File: config.mk
export PLATFORM = ihp-sg13g2
export DESIGN_NAME = alu_stage_flat
export DESIGN_NICKNAME = d
export VERILOG_FILES = /design/src/rtl/alu_stage_pkg.sv /design/src/rtl/alu_stage_if.sv /design/src/rtl/alu_stage_core.sv /design/src/rtl/alu_stage.sv /design/src/flat_wrapper.sv
export SDC_FILE = /design/constraint.sdc
export NUM_CORES = 1
export LEC_CHECK = 0
export BUFFER_PORTS_ARGS = -buffer_cell sg13g2_buf_2
export CAP_MARGIN = 10
export CORE_MARGIN = 30
export CORE_UTILIZATION = 50
export DETAILED_ROUTE_END_ITERATION = 10
export PLACE_DENSITY = 0.7
export SLEW_MARGIN = 25
export SYNTH_ARGS = -nofsm -noshare
export SYNTH_HDL_FRONTEND = slang
export SYNTH_SLANG_ARGS = --single-unit
File: constraint.sdc
create_clock -name Clock -period 3.4 [get_ports Clock]
set_clock_uncertainty 0.2 [all_clocks]
set_input_delay 0.34 -clock Clock [delete_from_list [all_inputs] [get_ports Clock]]
set_output_delay 0.34 -clock Clock [all_outputs]
set_load 0.005 [all_outputs]
File: src/rtl/alu_stage_pkg.sv
`default_nettype none
// ============================================================================
// Module      : alu_stage_pkg
// Description : Opcode encodings and flag-bit positions shared by the ALU stage.
// Revision    : 1.0 - initial release
// ============================================================================
package alu_stage_pkg;

    localparam logic [3:0] OP_PASS_A = 4'h0;
    localparam logic [3:0] OP_PASS_B = 4'h1;
    localparam logic [3:0] OP_NOT_A  = 4'h2;
    localparam logic [3:0] OP_NOT_B  = 4'h3;
    localparam logic [3:0] OP_ADD    = 4'h4;
    localparam logic [3:0] OP_ADC    = 4'h5;
    localparam logic [3:0] OP_SUB    = 4'h6;
    localparam logic [3:0] OP_AND    = 4'h7;
    localparam logic [3:0] OP_OR     = 4'h8;
    localparam logic [3:0] OP_XOR    = 4'h9;
    localparam logic [3:0] OP_LSL    = 4'hA;
    localparam logic [3:0] OP_LSR    = 4'hB;
    localparam logic [3:0] OP_ASL    = 4'hC;
    localparam logic [3:0] OP_ASR    = 4'hD;
    localparam logic [3:0] OP_CSL    = 4'hE;
    localparam logic [3:0] OP_CSR    = 4'hF;

    localparam int FLAG_Z = 3;
    localparam int FLAG_C = 2;
    localparam int FLAG_N = 1;
    localparam int FLAG_O = 0;

endpackage
`default_nettype wire

File: src/rtl/alu_stage_if.sv
`default_nettype none
// ============================================================================
// Module      : alu_stage_if
// Description : Operand/opcode request and registered result bundle of the ALU stage.
// Revision    : 1.0 - initial release
// ============================================================================
interface alu_stage_if #(
    parameter int WIDTH = 8
);
    logic [WIDTH-1:0] A;
    logic [WIDTH-1:0] B;
    logic [3:0]       FunSel;
    logic             InValid;
    logic             WF;
    logic [WIDTH-1:0] OutALU;
    logic             OutValid;
    logic [3:0]       Flags;

    modport master (
        output A, B, FunSel, InValid, WF,
        input  OutALU, OutValid, Flags
    );

    modport slave (
        input  A, B, FunSel, InValid, WF,
        output OutALU, OutValid, Flags
    );
endinterface
`default_nettype wire

File: src/rtl/alu_stage_core.sv
`default_nettype none
// ============================================================================
// Module      : alu_core
// Description : Combinational ALU: result and next flag value {Z,C,N,O}.
// Revision    : 1.0 - initial release
// ============================================================================
module alu_core
    import alu_stage_pkg::*;
#(
    parameter int WIDTH = 8
) (
    input  logic [WIDTH-1:0] a,
    input  logic [WIDTH-1:0] b,
    input  logic [3:0]       fun_sel,
    input  logic [3:0]       flags_in,
    output logic [WIDTH-1:0] result,
    output logic [3:0]       flags_out
);

    localparam int MSB = WIDTH - 1;

    logic             cin;
    logic [WIDTH:0]   sum;
    logic [WIDTH-1:0] nb;

    assign cin = flags_in[FLAG_C];
    assign nb  = ~b;

    always_comb begin
        sum       = '0;
        result    = '0;
        flags_out = flags_in;
        case (fun_sel)
            OP_PASS_A: result = a;
            OP_PASS_B: result = b;
            OP_NOT_A:  result = ~a;
            OP_NOT_B:  result = ~b;
            OP_ADD, OP_ADC: begin
                sum    = {1'b0, a} + {1'b0, b} +
                         {{WIDTH{1'b0}}, (fun_sel == OP_ADC) ? cin : 1'b0};
                result = sum[WIDTH-1:0];
                flags_out[FLAG_C] = sum[WIDTH];
                flags_out[FLAG_O] = (a[MSB] == b[MSB]) && (sum[MSB] != a[MSB]);
            end
            OP_SUB: begin
                // Carry out of A + ~B + 1 reads as "no borrow".
                sum    = {1'b0, a} + {1'b0, nb} + {{WIDTH{1'b0}}, 1'b1};
                result = sum[WIDTH-1:0];
                flags_out[FLAG_C] = sum[WIDTH];
                flags_out[FLAG_O] = (a[MSB] != b[MSB]) && (sum[MSB] != a[MSB]);
            end
            OP_AND: result = a & b;
            OP_OR:  result = a | b;
            OP_XOR: result = a ^ b;
            OP_LSL: begin
                result = {a[MSB-1:0], 1'b0};
                flags_out[FLAG_C] = a[MSB];
            end
            OP_LSR: begin
                result = {1'b0, a[MSB:1]};
                flags_out[FLAG_C] = a[0];
            end
            OP_ASL: begin
                result = {a[MSB-1:0], 1'b0};
                flags_out[FLAG_C] = a[MSB];
                flags_out[FLAG_O] = a[MSB] ^ a[MSB-1];
            end
            OP_ASR: begin
                result = {a[MSB], a[MSB:1]};
                flags_out[FLAG_C] = a[0];
            end
            OP_CSL: begin
                result = {a[MSB-1:0], cin};
                flags_out[FLAG_C] = a[MSB];
            end
            OP_CSR: begin
                result = {cin, a[MSB:1]};
                flags_out[FLAG_C] = a[0];
            end
            default: result = '0;
        endcase
        flags_out[FLAG_Z] = (result == '0);
        flags_out[FLAG_N] = result[MSB];
    end

endmodule
`default_nettype wire

File: src/rtl/alu_stage.sv
`default_nettype none
// ============================================================================
// Module      : alu_stage
// Description : One-cycle registered ALU stage with result, valid and flag registers.
// Revision    : 1.0 - initial release
// ============================================================================
module alu_stage
    import alu_stage_pkg::*;
#(
    parameter int WIDTH = 8
) (
    input  logic        Clock,
    input  logic        Reset,
    alu_stage_if.slave  bus
);

    logic [WIDTH-1:0] result;
    logic [3:0]       flags_next;

    alu_core #(
        .WIDTH (WIDTH)
    ) u_core (
        .a         (bus.A),
        .b         (bus.B),
        .fun_sel   (bus.FunSel),
        .flags_in  (bus.Flags),
        .result    (result),
        .flags_out (flags_next)
    );

    always_ff @(posedge Clock or posedge Reset) begin
        if (Reset) begin
            bus.OutALU   <= '0;
            bus.OutValid <= 1'b0;
            bus.Flags    <= 4'b0000;
        end else begin
            bus.OutValid <= bus.InValid;
            if (bus.InValid) begin
                bus.OutALU <= result;
                if (bus.WF) begin
                    bus.Flags <= flags_next;
                end
            end
        end
    end

endmodule
`default_nettype wire
File: src/flat_wrapper.sv
// flat-port wrapper written by rule: the top's interface ports become plain ports
module alu_stage_flat import alu_stage_pkg::*;
#(
    parameter int WIDTH = 8
)
  (Clock, Reset, bus_A, bus_B, bus_FunSel, bus_InValid, bus_WF, bus_OutALU, bus_OutValid, bus_Flags);
  alu_stage_if #(.WIDTH(WIDTH)) bus_i ();
  input  logic Clock;
  input  logic Reset;
  input wire logic [$bits(bus_i.A)-1:0] bus_A;
  input wire logic [$bits(bus_i.B)-1:0] bus_B;
  input wire logic [$bits(bus_i.FunSel)-1:0] bus_FunSel;
  input wire logic [$bits(bus_i.InValid)-1:0] bus_InValid;
  input wire logic [$bits(bus_i.WF)-1:0] bus_WF;
  output wire logic [$bits(bus_i.OutALU)-1:0] bus_OutALU;
  output wire logic [$bits(bus_i.OutValid)-1:0] bus_OutValid;
  output wire logic [$bits(bus_i.Flags)-1:0] bus_Flags;
  assign bus_i.A = bus_A;
  assign bus_i.B = bus_B;
  assign bus_i.FunSel = bus_FunSel;
  assign bus_i.InValid = bus_InValid;
  assign bus_i.WF = bus_WF;
  assign bus_OutALU = bus_i.OutALU;
  assign bus_OutValid = bus_i.OutValid;
  assign bus_Flags = bus_i.Flags;
  alu_stage #(.WIDTH(WIDTH)) u_core (.Clock(Clock), .Reset(Reset), .bus(bus_i));
endmodule
==> impl_metrics.tcl, run 1 <==
set metrics [dict create \
    run_status "finished clean" \
    buffer_ports.inserted 36 \
    netlist_area_mm2 0.00404 \
    critPathKind "in2reg" \
    io_pins 37 \
    critPathRequiredTime_ps 3260 \
    peakVddDrop_mv 0.831 \
    all_layer_gr_usage_pct 5.70 \
    synth_area_leaders "sg13g2_dfrbpq_1 (16%), sg13g2_o21ai_1 (9.7%), sg13g2_nor2_1 (8.4%), sg13g2_a21oi_1 (8.3%), sg13g2_a22oi_1 (5.4%)" \
    number_of_buffers_created_by_cts 3 \
    min_period_over_period_pct 68.0 \
    h-tree-depth 1 \
    finalSetupTns_ps 0 \
    post_synthesis_compound_gate_area_fraction_pct 31.5 \
    area_delta_synth_final_pct 9.56 \
    setup.worst_path.end_class "flip-flop" \
    starting_density_pct 52.1 \
    hpwlAfterDp_mm 8.14 \
    synth.top_cell.area_share_pct 15.8 \
    first_pass_grt_wire_length_mm 15.3 \
    postLayoutCoreUtil_pct 57.1 \
    floorplan.core_area_mm2 0.00776 \
    dpl_worst_slack_ps 963 \
    clk_path_buf_depth 2 \
    synth_xor_area_share_pct 6.46 \
    timing.critical_path.fanout_max 8 \
    synthCells 363 \
    power.clock.fraction_pct 12.3 \
    row_count 23 \
    drv_fanout 0 \
    slew_headroom_pct 84.4 \
    internal_power_uw 352 \
    maxCapViolCount 0 \
    worst_skew_pair.late_latency_ps 170 \
    final-hold-violation-count 0 \
    ys_seq_area_share_pct 15.8 \
    die_height_um 150 \
    grt_setup_unrepaired "false" \
    drt-total-wl_mm 9.82 \
    ys.warnings.count 1 \
    yosys-top-cells-count "sg13g2_nor2_1 (47), sg13g2_o21ai_1 (43), sg13g2_a21oi_1 (37)" \
    drt_pre_antenna_iters 4 \
    grt_overflow 0 \
    synth_mux_area_share_pct 4.49 \
    detailroute.via_count 2744 \
    design.final.nets 434 \
    grt_max_degree 9 \
    synth_top_area_cell "sg13g2_dfrbpq_1" \
    first_global_vias 2631 \
    routedWlPerCell_um 24.0 \
    postLayoutSetupSlackWorst_ps 1090 \
    cts_resized 0 \
    synth_cell_types 32 \
    power.switching_uw 156 \
    die_area_mm2 0.0225 \
    power.share.combinational_pct 40.6 \
    worstPathArrival_ps 2170 \
    area_occupied_by_multi_input_gates_mm2 0.00307 \
    power_density_mw_per_mm2 115 \
    fin_crit_ps 2310 \
    route.antenna.remaining_nets 0 \
    well_tap_count 0 \
    path_clk_slew_ps 40 \
    postSynth.topFlopCell "sg13g2_dfrbpq_1" \
    hold_buffers 0 \
    max_freq_mhz 432 \
    cts-root-buf "sg13g2_buf_4" \
    post_route_cells_drive_above_1_share_pct 10.3 \
    syn_nets 387 \
    drv_slew 0 \
    switching_share_pct 30.7 \
    seqCellArea_um2 637 \
    clock-sinks 13 \
    leakagePower_uw 0.225 \
    synth_simple_gate_area_share_pct 33.4 \
    tritoncts_clock_tree "done" \
    timing.reg2reg.setup_slack_ps 1270 \
    worst_setup_path_start_kind "primary input" \
    num-fill-cells 471 \
    final_weighted_congestion_in_routability_driven_placement 0.502 \
    hold_class "reg2reg" \
    postcts_setup_bufs 0 \
    antenna-diode-count 0 \
    grt_antenna_before_repair 0 \
    timing.hold.ws_ps 90.4 \
    synth_comb_area_leader "simple AND/OR/NAND/NOR gates" \
    via_per_inst 6.71 \
    sequentialPowerShare_pct 47.1 \
    synth.ff_latch_count 13 \
    synthMostInstantiatedCell "sg13g2_nor2_1" \
    horiz_die_dim_um 150 \
    p_total_uw 508 \
    tightest_slew_ps 391 \
    drtIter0Drc 172 \
    postSynthAreaPerCell_um2 11.1 \
    drcViolationCount 0 \
    final-setup-viol-count 0 \
]
registers in the layout, summed over array words and instances (netlist names):
name / cells
u_core.bus.OutALU: 8
u_core.bus.Flags: 4
u_core.bus.OutValid: 1
critical path: stages:
cell             delay [ps]
sg13g2_buf_2             80
sg13g2_buf_1            160
sg13g2_nor2_1           130
sg13g2_a221oi_1         370
sg13g2_o21ai_1          250
sg13g2_xnor2_1          150
sg13g2_a221oi_1         200
sg13g2_and4_1           210
sg13g2_and4_1           160
sg13g2_a21o_1           100
metal layers:
metal	share of wire [%]	up-vias	routed length [um]	track usage (%)
Metal5	0	-	0	0
Metal4	5.0	0	491	0.144
Metal3	47	95	4600	9.07
Metal2	48	1264	4730	14.2
Metal1	-	1385	-	-
cells in the final DEF, fill, tap and decap left out, drive strengths merged:
master and count:
nand2b 13, dfrbpq 13, inv 16, a21o 10, mux2 10, a221oi 14
xnor2 10, or3 3, or4 1, nand3 8, nand2 20, a21oi 37
nand3b 5, nor2b 14, and4 3, o21ai 43, xor2 8, or2 6
nor2 47, nor4 5, nand4 1, and3 3, a22oi 20, and2 13
nor3 10, buf 76
logic make-up after synthesis:
family,Yosys count
compound gates,124
buf+inv,46
simple gates,152
mux,10
xor+xnor,18
flops,13
layout make-up:
type	count	share of cell area, %
sequential	13	14.4
clock buffer	3	0.983
clock inverter	1	0.123
inverter	15	1.84
multi-input combinational	304	69.2
timing repair buffer	73	13.4
stage by stage:
step	area, um^2	std cells
final	4430	409
after global routing	4430	409
after CTS	4430	409
after detailed placement	4380	405
after global placement	4380	405
after floorplan	4040	363
power groups by stage:
stage               registers [uW]  logic, uW  clock network (uW)
CTS                            240        206                64.1
global route                   241        228                67.4
global placement               242        203                   0
detailed placement             242        205                   0
floorplan                      240        142                   0
finish                         239        206                62.6
path summary, 6_finish.rpt:
kind | startpoint | endpoint | cells past startpoint
max | bus_FunSel[1] | u_core.bus.Flags[3]$_DFFE_PP0P_ | 10
min | u_core.bus.Flags[1]$_DFFE_PP0P_ | u_core.bus.Flags[1]$_DFFE_PP0P_ | 2
max reg2reg | u_core.bus.Flags[2]$_DFFE_PP0P_ | u_core.bus.Flags[3]$_DFFE_PP0P_ | 9
min reg2reg | u_core.bus.Flags[1]$_DFFE_PP0P_ | u_core.bus.Flags[1]$_DFFE_PP0P_ | 2
max in group asynchronous | Reset | u_core.bus.OutALU[2]$_DFFE_PP0P_ | 3
min in group asynchronous | Reset | u_core.bus.OutValid$_DFF_PP0_ | 2
Note: power is estimated with default switching activity, not from simulation.
==> run 2, diff against run 1 <==
Settings changed: PLACE_DENSITY 0.7 to 0.73.
Clock period 3.4 ns to 1.9 ns, I/O delays scaled along.
==> run 2 against run 1 <==
Via count increased by 8.9%. Final cell count increased by 16%. Worst hold slack got worse by 3.4 ps. Sequential share of layout area decreased by 1.6 points. Sequential cell count unchanged. Clock power increased by 81%. Power increased by 92%. Wire length increased by 10%. Highest routed layer is now Metal5.
==> impl_metrics.tcl, run 2 (synthesized netlist as in run 1, its figures left out) <==
set metrics [dict create \
    final-hold-violation-count 0 \
    path_clk_slew_ps 40 \
    fin_crit_ps 1840 \
    power.clock.fraction_pct 11.6 \
    clock-sinks 13 \
    drt-total-wl_mm 10.8 \
    buffer_ports.inserted 36 \
    drv_slew 0 \
    h-tree-depth 1 \
    maxCapViolCount 0 \
    drtIter0Drc 268 \
    slew_headroom_pct 89.5 \
    peakVddDrop_mv 2.71 \
    postLayoutSetupSlackWorst_ps 55.7 \
    worst_r2r_startpoint "u_core.bus.Flags[2]$_DFFE_PP0P_" \
    antenna-diode-count 0 \
    tightest_slew_ps 264 \
    timing.critical_path.fanout_max 4 \
    well_tap_count 0 \
    grt_overflow 0 \
    finalSetupTns_ps 0 \
    final_weighted_congestion_in_routability_driven_placement 0.492 \
    largest_register "u_core.bus.OutALU" \
    worst_skew_pair.late_latency_ps 170 \
    startpoint "u_core.bus.Flags[2]$_DFFE_PP0P_" \
    grt_setup_unrepaired "true" \
    design.final.nets 501 \
    mostFrequentLayoutCell "sg13g2_buf_1" \
    final-setup-viol-count 0 \
    floorplan.core_area_mm2 0.00776 \
    internal_power_uw 670 \
    horiz_die_dim_um 150 \
    drcViolationCount 0 \
    critPathRequiredTime_ps 1760 \
    die_area_mm2 0.0225 \
    via_per_inst 6.28 \
    first_global_vias 2783 \
    worst_setup_path_start_kind "flip-flop" \
    grt_max_degree 9 \
    grt_antenna_before_repair 0 \
    tritoncts_clock_tree "done" \
    switching_share_pct 31.3 \
    run_status "finished clean" \
    critPathKind "reg2reg" \
    max_freq_mhz 542 \
    drv_fanout 0 \
    first_pass_grt_wire_length_mm 16.7 \
    finish.cell_count_without_fillers 476 \
    placed_cells_incl_taps 468 \
    starting_density_pct 52.1 \
    flip_flop_count_of_the_largest_register_all_copies_and_words_added 8 \
    power.switching_uw 305 \
    routedWlPerCell_um 22.7 \
    detailroute.via_count 2989 \
    row_count 23 \
    all_layer_gr_usage_pct 6.26 \
    min_period_over_period_pct 97.1 \
    cts-root-buf "sg13g2_buf_4" \
    setup.worst_path.end_class "flip-flop" \
    drt_pre_antenna_iters 4 \
    hold_class "reg2reg" \
    leakagePower_uw 0.191 \
    sequentialPowerShare_pct 43.8 \
    clk_path_buf_depth 2 \
    post_route_cells_drive_above_1_share_pct 13.4 \
    slowest_stage "sg13g2_dfrbpq_2" \
    die_height_um 150 \
    layout_top_registers "u_core.bus.OutALU: 8 flops, u_core.bus.Flags: 4 flops, u_core.bus.OutValid: 1 flops" \
    crit_path_cell_trace "nand2_2 > nor3_2 > a221oi_1 > buf_2 > o21ai_1 > buf_2 > xnor2_1 > a221oi_1 > and4_1 > and4_1 > a21o_1" \
    number_of_buffers_created_by_cts 3 \
    slowest_delay_ps 210 \
    dpl_worst_slack_ps -101 \
    hpwlAfterDp_mm 9.10 \
    top_library_cells_by_usage_in_the_layout_fill_and_taps_aside "sg13g2_buf_1 (87), sg13g2_buf_2 (51), sg13g2_nor2_1 (47), sg13g2_o21ai_1 (43), sg13g2_a21oi_1 (34)" \
    route.antenna.remaining_nets 0 \
    hp-start "u_core.bus.Flags[1]$_DFFE_PP0P_" \
    worstPathArrival_ps 1700 \
    power.share.combinational_pct 44.6 \
    timing.reg2reg.setup_slack_ps 60 \
    io_pins 37 \
    area_delta_synth_final_pct 23.8 \
    power_density_mw_per_mm2 195 \
]
-- run 2: cell count changes in the layout (fill, tap and decap cells not counted), sizes merged --
| cell | delta |
|---|---|
| buf | +66 |
| dlygate4sd3 | +1 |
-- run 2: final timing paths --
| path | endpoint | cells past startpoint |
|---|---|---|
| min in group asynchronous | u_core.bus.Flags[2]$_DFFE_PP0P_ | 2 |
| min | u_core.bus.Flags[1]$_DFFE_PP0P_ | 2 |
| max | u_core.bus.Flags[3]$_DFFE_PP0P_ | 11 |
| max reg2reg | u_core.bus.Flags[3]$_DFFE_PP0P_ | 11 |
| min reg2reg | u_core.bus.Flags[1]$_DFFE_PP0P_ | 2 |
| max in group asynchronous | u_core.bus.OutALU[3]$_DFFE_PP0P_ | 3 |
-- run 2: area by class of cell --
type	count	area, um^2
Timing Repair Buffer	140	1130
Inverter	15	81.6
Multi-Input combinational cell	304	3100
Clock buffer	3	43.5
Fill cell	455	2760
Sequential cell	13	639
Clock inverter	1	5.44
-- run 2: metal layers --
layer	up-vias	routed length [um]	track usage (%)
Metal1	1528	-	-
Metal2	1340	5690	16.8
Metal3	119	4560	9.03
Metal4	2	546	0.0616
Metal5	-	10	0
-- run 2: power by group through the flow --
stage | Combinational, uW | Sequential (uW) | Clock (uW)
finish | 435 | 427 | 113
global route | 476 | 431 | 123
CTS | 424 | 427 | 115
detailed placement | 420 | 431 | 0
global placement | 409 | 430 | 0
floorplan | 254 | 430 | 0
-- run 2: repair_timing --
item                                    in CTS  in global routing
endpoints found under the setup margin       1                  6
cloned                                       0                  0
resized for setup                            0                 10
hold buffers                                 1                  0
setup buffers                                1                  2
hold endpoints to repair                     2                  0
pin swaps                                    1                 10
-- run 2: critical path: cells and delay by family, from the launching register on --
family | cells | cell delay [ps]
buffers and inverters | 2 | 250
AND/OR/NAND/NOR | 4 | 480
XOR/XNOR | 1 | 70
flip-flops | 1 | 210
AO/OA/AOI/OAI | 4 | 520
-- run 2: stage by stage --
step	cell area [um^2]	total power, uW	hold WS (ps)	utilization [%]
floorplan	4040	684	22.2	-
global placement	4870	839	73.9	62.8
detailed placement	4870	851	77.7	62.8
CTS	4950	966	90.7	63.7
global route	5000	1030	102	64.5
finish	5000	976	87.0	64.5
==> run 3, diff against run 2 <==
Settings changed: HOLD_SLACK_MARGIN set to 0.12.
==> run 3 against run 2 <==
Power grew 3.5%. Combinational power grew 8.0%. Global-route usage grew 0.086 points. Cell area grew 3.1%. Sequential share of layout area shrank 0.38 points. Wire length grew 1.1%. Largest cell class unchanged.
==> impl_metrics.tcl, run 3 (synthesized netlist as in run 1, its figures left out) <==
set metrics [dict create \
    row_count 23 \
    finish.cell_count_without_fillers 486 \
    top_library_cells_by_usage_in_the_layout_fill_and_taps_aside "sg13g2_buf_1 (88), sg13g2_buf_2 (51), sg13g2_nor2_1 (47), sg13g2_o21ai_1 (43), sg13g2_a21oi_1 (34)" \
    first_pass_grt_wire_length_mm 16.9 \
    worst_skew_pair.late_latency_ps 170 \
    timing.hold.ws_ps 114 \
    tightest_slew_ps 250 \
    timing.critical_path.fanout_max 4 \
    grt_antenna_before_repair 0 \
    starting_density_pct 52.1 \
    h-tree-depth 1 \
    grt_overflow 0 \
    critPathKind "reg2reg" \
    run_status "finished clean" \
    leakagePower_uw 0.185 \
    grt_metal2_use_pct 17.1 \
    drt-total-wl_mm 10.9 \
    critPathRequiredTime_ps 1760 \
    design.final.nets 511 \
    layout.cell_area.non_filler_mm2 0.00516 \
    number_of_buffers_created_by_cts 3 \
    clock-sinks 13 \
    min_period_over_period_pct 97.0 \
    slew_headroom_pct 90.0 \
    worst_setup_path_start_kind "flip-flop" \
    final-hold-violation-count 0 \
    clk_path_buf_depth 2 \
    fin_crit_ps 1840 \
    reg2reg_depth 11 \
    drcViolationCount 0 \
    mostFrequentLayoutCell "sg13g2_buf_1" \
    maxCapViolCount 0 \
    die_area_mm2 0.0225 \
    global_route.usage.metal4_pct 0.0616 \
    layout_top_registers "u_core.bus.OutALU: 8 flops, u_core.bus.Flags: 4 flops, u_core.bus.OutValid: 1 flops" \
    power_density_mw_per_mm2 196 \
    max_freq_mhz 543 \
    num-fill-cells 441 \
    postLayoutCoreUtil_pct 66.5 \
    all_layer_gr_usage_pct 6.34 \
    peakVddDrop_mv 1.97 \
    worstPathArrival_ps 1700 \
    cts-root-buf "sg13g2_buf_4" \
    gr-usage-metal3_pct 9.12 \
    largest_register "u_core.bus.OutALU" \
    die_height_um 150 \
    drv_slew 0 \
    final-setup-viol-count 0 \
    grt_max_degree 9 \
    via_per_inst 6.27 \
    flip_flop_count_of_the_largest_register_all_copies_and_words_added 8 \
    route.antenna.remaining_nets 0 \
    hold_class "reg2reg" \
    setup.worst_path.end_class "flip-flop" \
    drt_pre_antenna_iters 4 \
    drtIter0Drc 276 \
    detailroute.via_count 3047 \
    min_delay_path_depth 2 \
    grt_setup_unrepaired "true" \
    finalSetupTns_ps 0 \
    antenna-diode-count 0 \
    placed_area_mm2 0.00487 \
    post_route_cells_drive_above_1_share_pct 13.2 \
    horiz_die_dim_um 150 \
    grt_most_used_layer "Metal2" \
    hpwlAfterDp_mm 9.10 \
    path_clk_slew_ps 40 \
    tritoncts_clock_tree "done" \
    area_delta_synth_final_pct 27.6 \
    first_global_vias 2842 \
    routedWlPerCell_um 22.5 \
    well_tap_count 0 \
    drv_fanout 0 \
    io_pins 37 \
    floorplan.core_area_mm2 0.00776 \
    placed_cells_incl_taps 468 \
    final_weighted_congestion_in_routability_driven_placement 0.492 \
    buffer_ports.inserted 36 \
]
[run 3: changes by cell type in the layout (fill, tap and decap cells not counted)]
cell / change
sg13g2_buf_1: +1
sg13g2_dlygate4sd3_1: +9
[run 3: worst max-delay path, cell delays in order (launching register included)]
cell	delay [ps]
sg13g2_dfrbpq_2	220
sg13g2_nand2_2	60
sg13g2_nor3_2	80
sg13g2_a221oi_1	90
sg13g2_buf_2	130
sg13g2_o21ai_1	160
sg13g2_buf_2	130
sg13g2_xnor2_1	70
sg13g2_a221oi_1	170
sg13g2_and4_1	200
sg13g2_and4_1	140
sg13g2_a21o_1	100
[run 3: routing by layer]
metal / vias up / routed length [um]
Metal1: 1548 / -
Metal2: 1342 / 5590
Metal3: 155 / 4590
Metal4: 2 / 713
Metal5: - / 31
[run 3: final timing paths]
check | slack [ps] | end | from
min in group asynchronous | 500 | u_core.bus.Flags[2]$_DFFE_PP0P_ | Reset
worst min register to register | 110 | u_core.bus.OutALU[4]$_DFFE_PP0P_ | u_core.bus.OutALU[4]$_DFFE_PP0P_
worst max-delay path | 60 | u_core.bus.Flags[3]$_DFFE_PP0P_ | u_core.bus.Flags[2]$_DFFE_PP0P_
worst max register to register | 60 | u_core.bus.Flags[3]$_DFFE_PP0P_ | u_core.bus.Flags[2]$_DFFE_PP0P_
max in group asynchronous | 720 | u_core.bus.OutALU[3]$_DFFE_PP0P_ | Reset
worst min-delay path | 110 | u_core.bus.OutALU[4]$_DFFE_PP0P_ | u_core.bus.OutALU[4]$_DFFE_PP0P_
[run 3: power by group]
part           total [uW]  switching [uW]  internal, uW
Clock                 114            54.2          59.7
Sequential            425            13.2           412
Combinational         470             242           228
[run 3: through the flow]
stage          setup slack (ps)  power [uW]
4_1_cts                    2.68         998
3_3_place_gp              -63.0         839
2_1_floorplan              2.13         684
6_report                   57.7        1010
3_5_place_dp               -101         851
5_1_grt                   -53.8        1070
[run 3: area by class of cell]
cell class	instances	area (um^2)	share of cell area [%]
repair buffers	150	1290	25.0
clock inverters	1	5.44	0.106
clock buffers	3	43.5	0.844
flip-flops and latches	13	639	12.4
multi-input cells	304	3100	60.1
inverters	15	81.6	1.58
[run 3: repair_timing]
| action | CTS | global route |
|---|---|---|
| pin swaps | 1 | 10 |
| resized for setup | 0 | 10 |
| setup buffers | 1 | 3 |
| gates cloned | 0 | 0 |
| hold buffers | 10 | 0 |
| endpoints found under the hold margin | 14 | 0 |
| endpoints found under the setup margin | 1 | 6 |
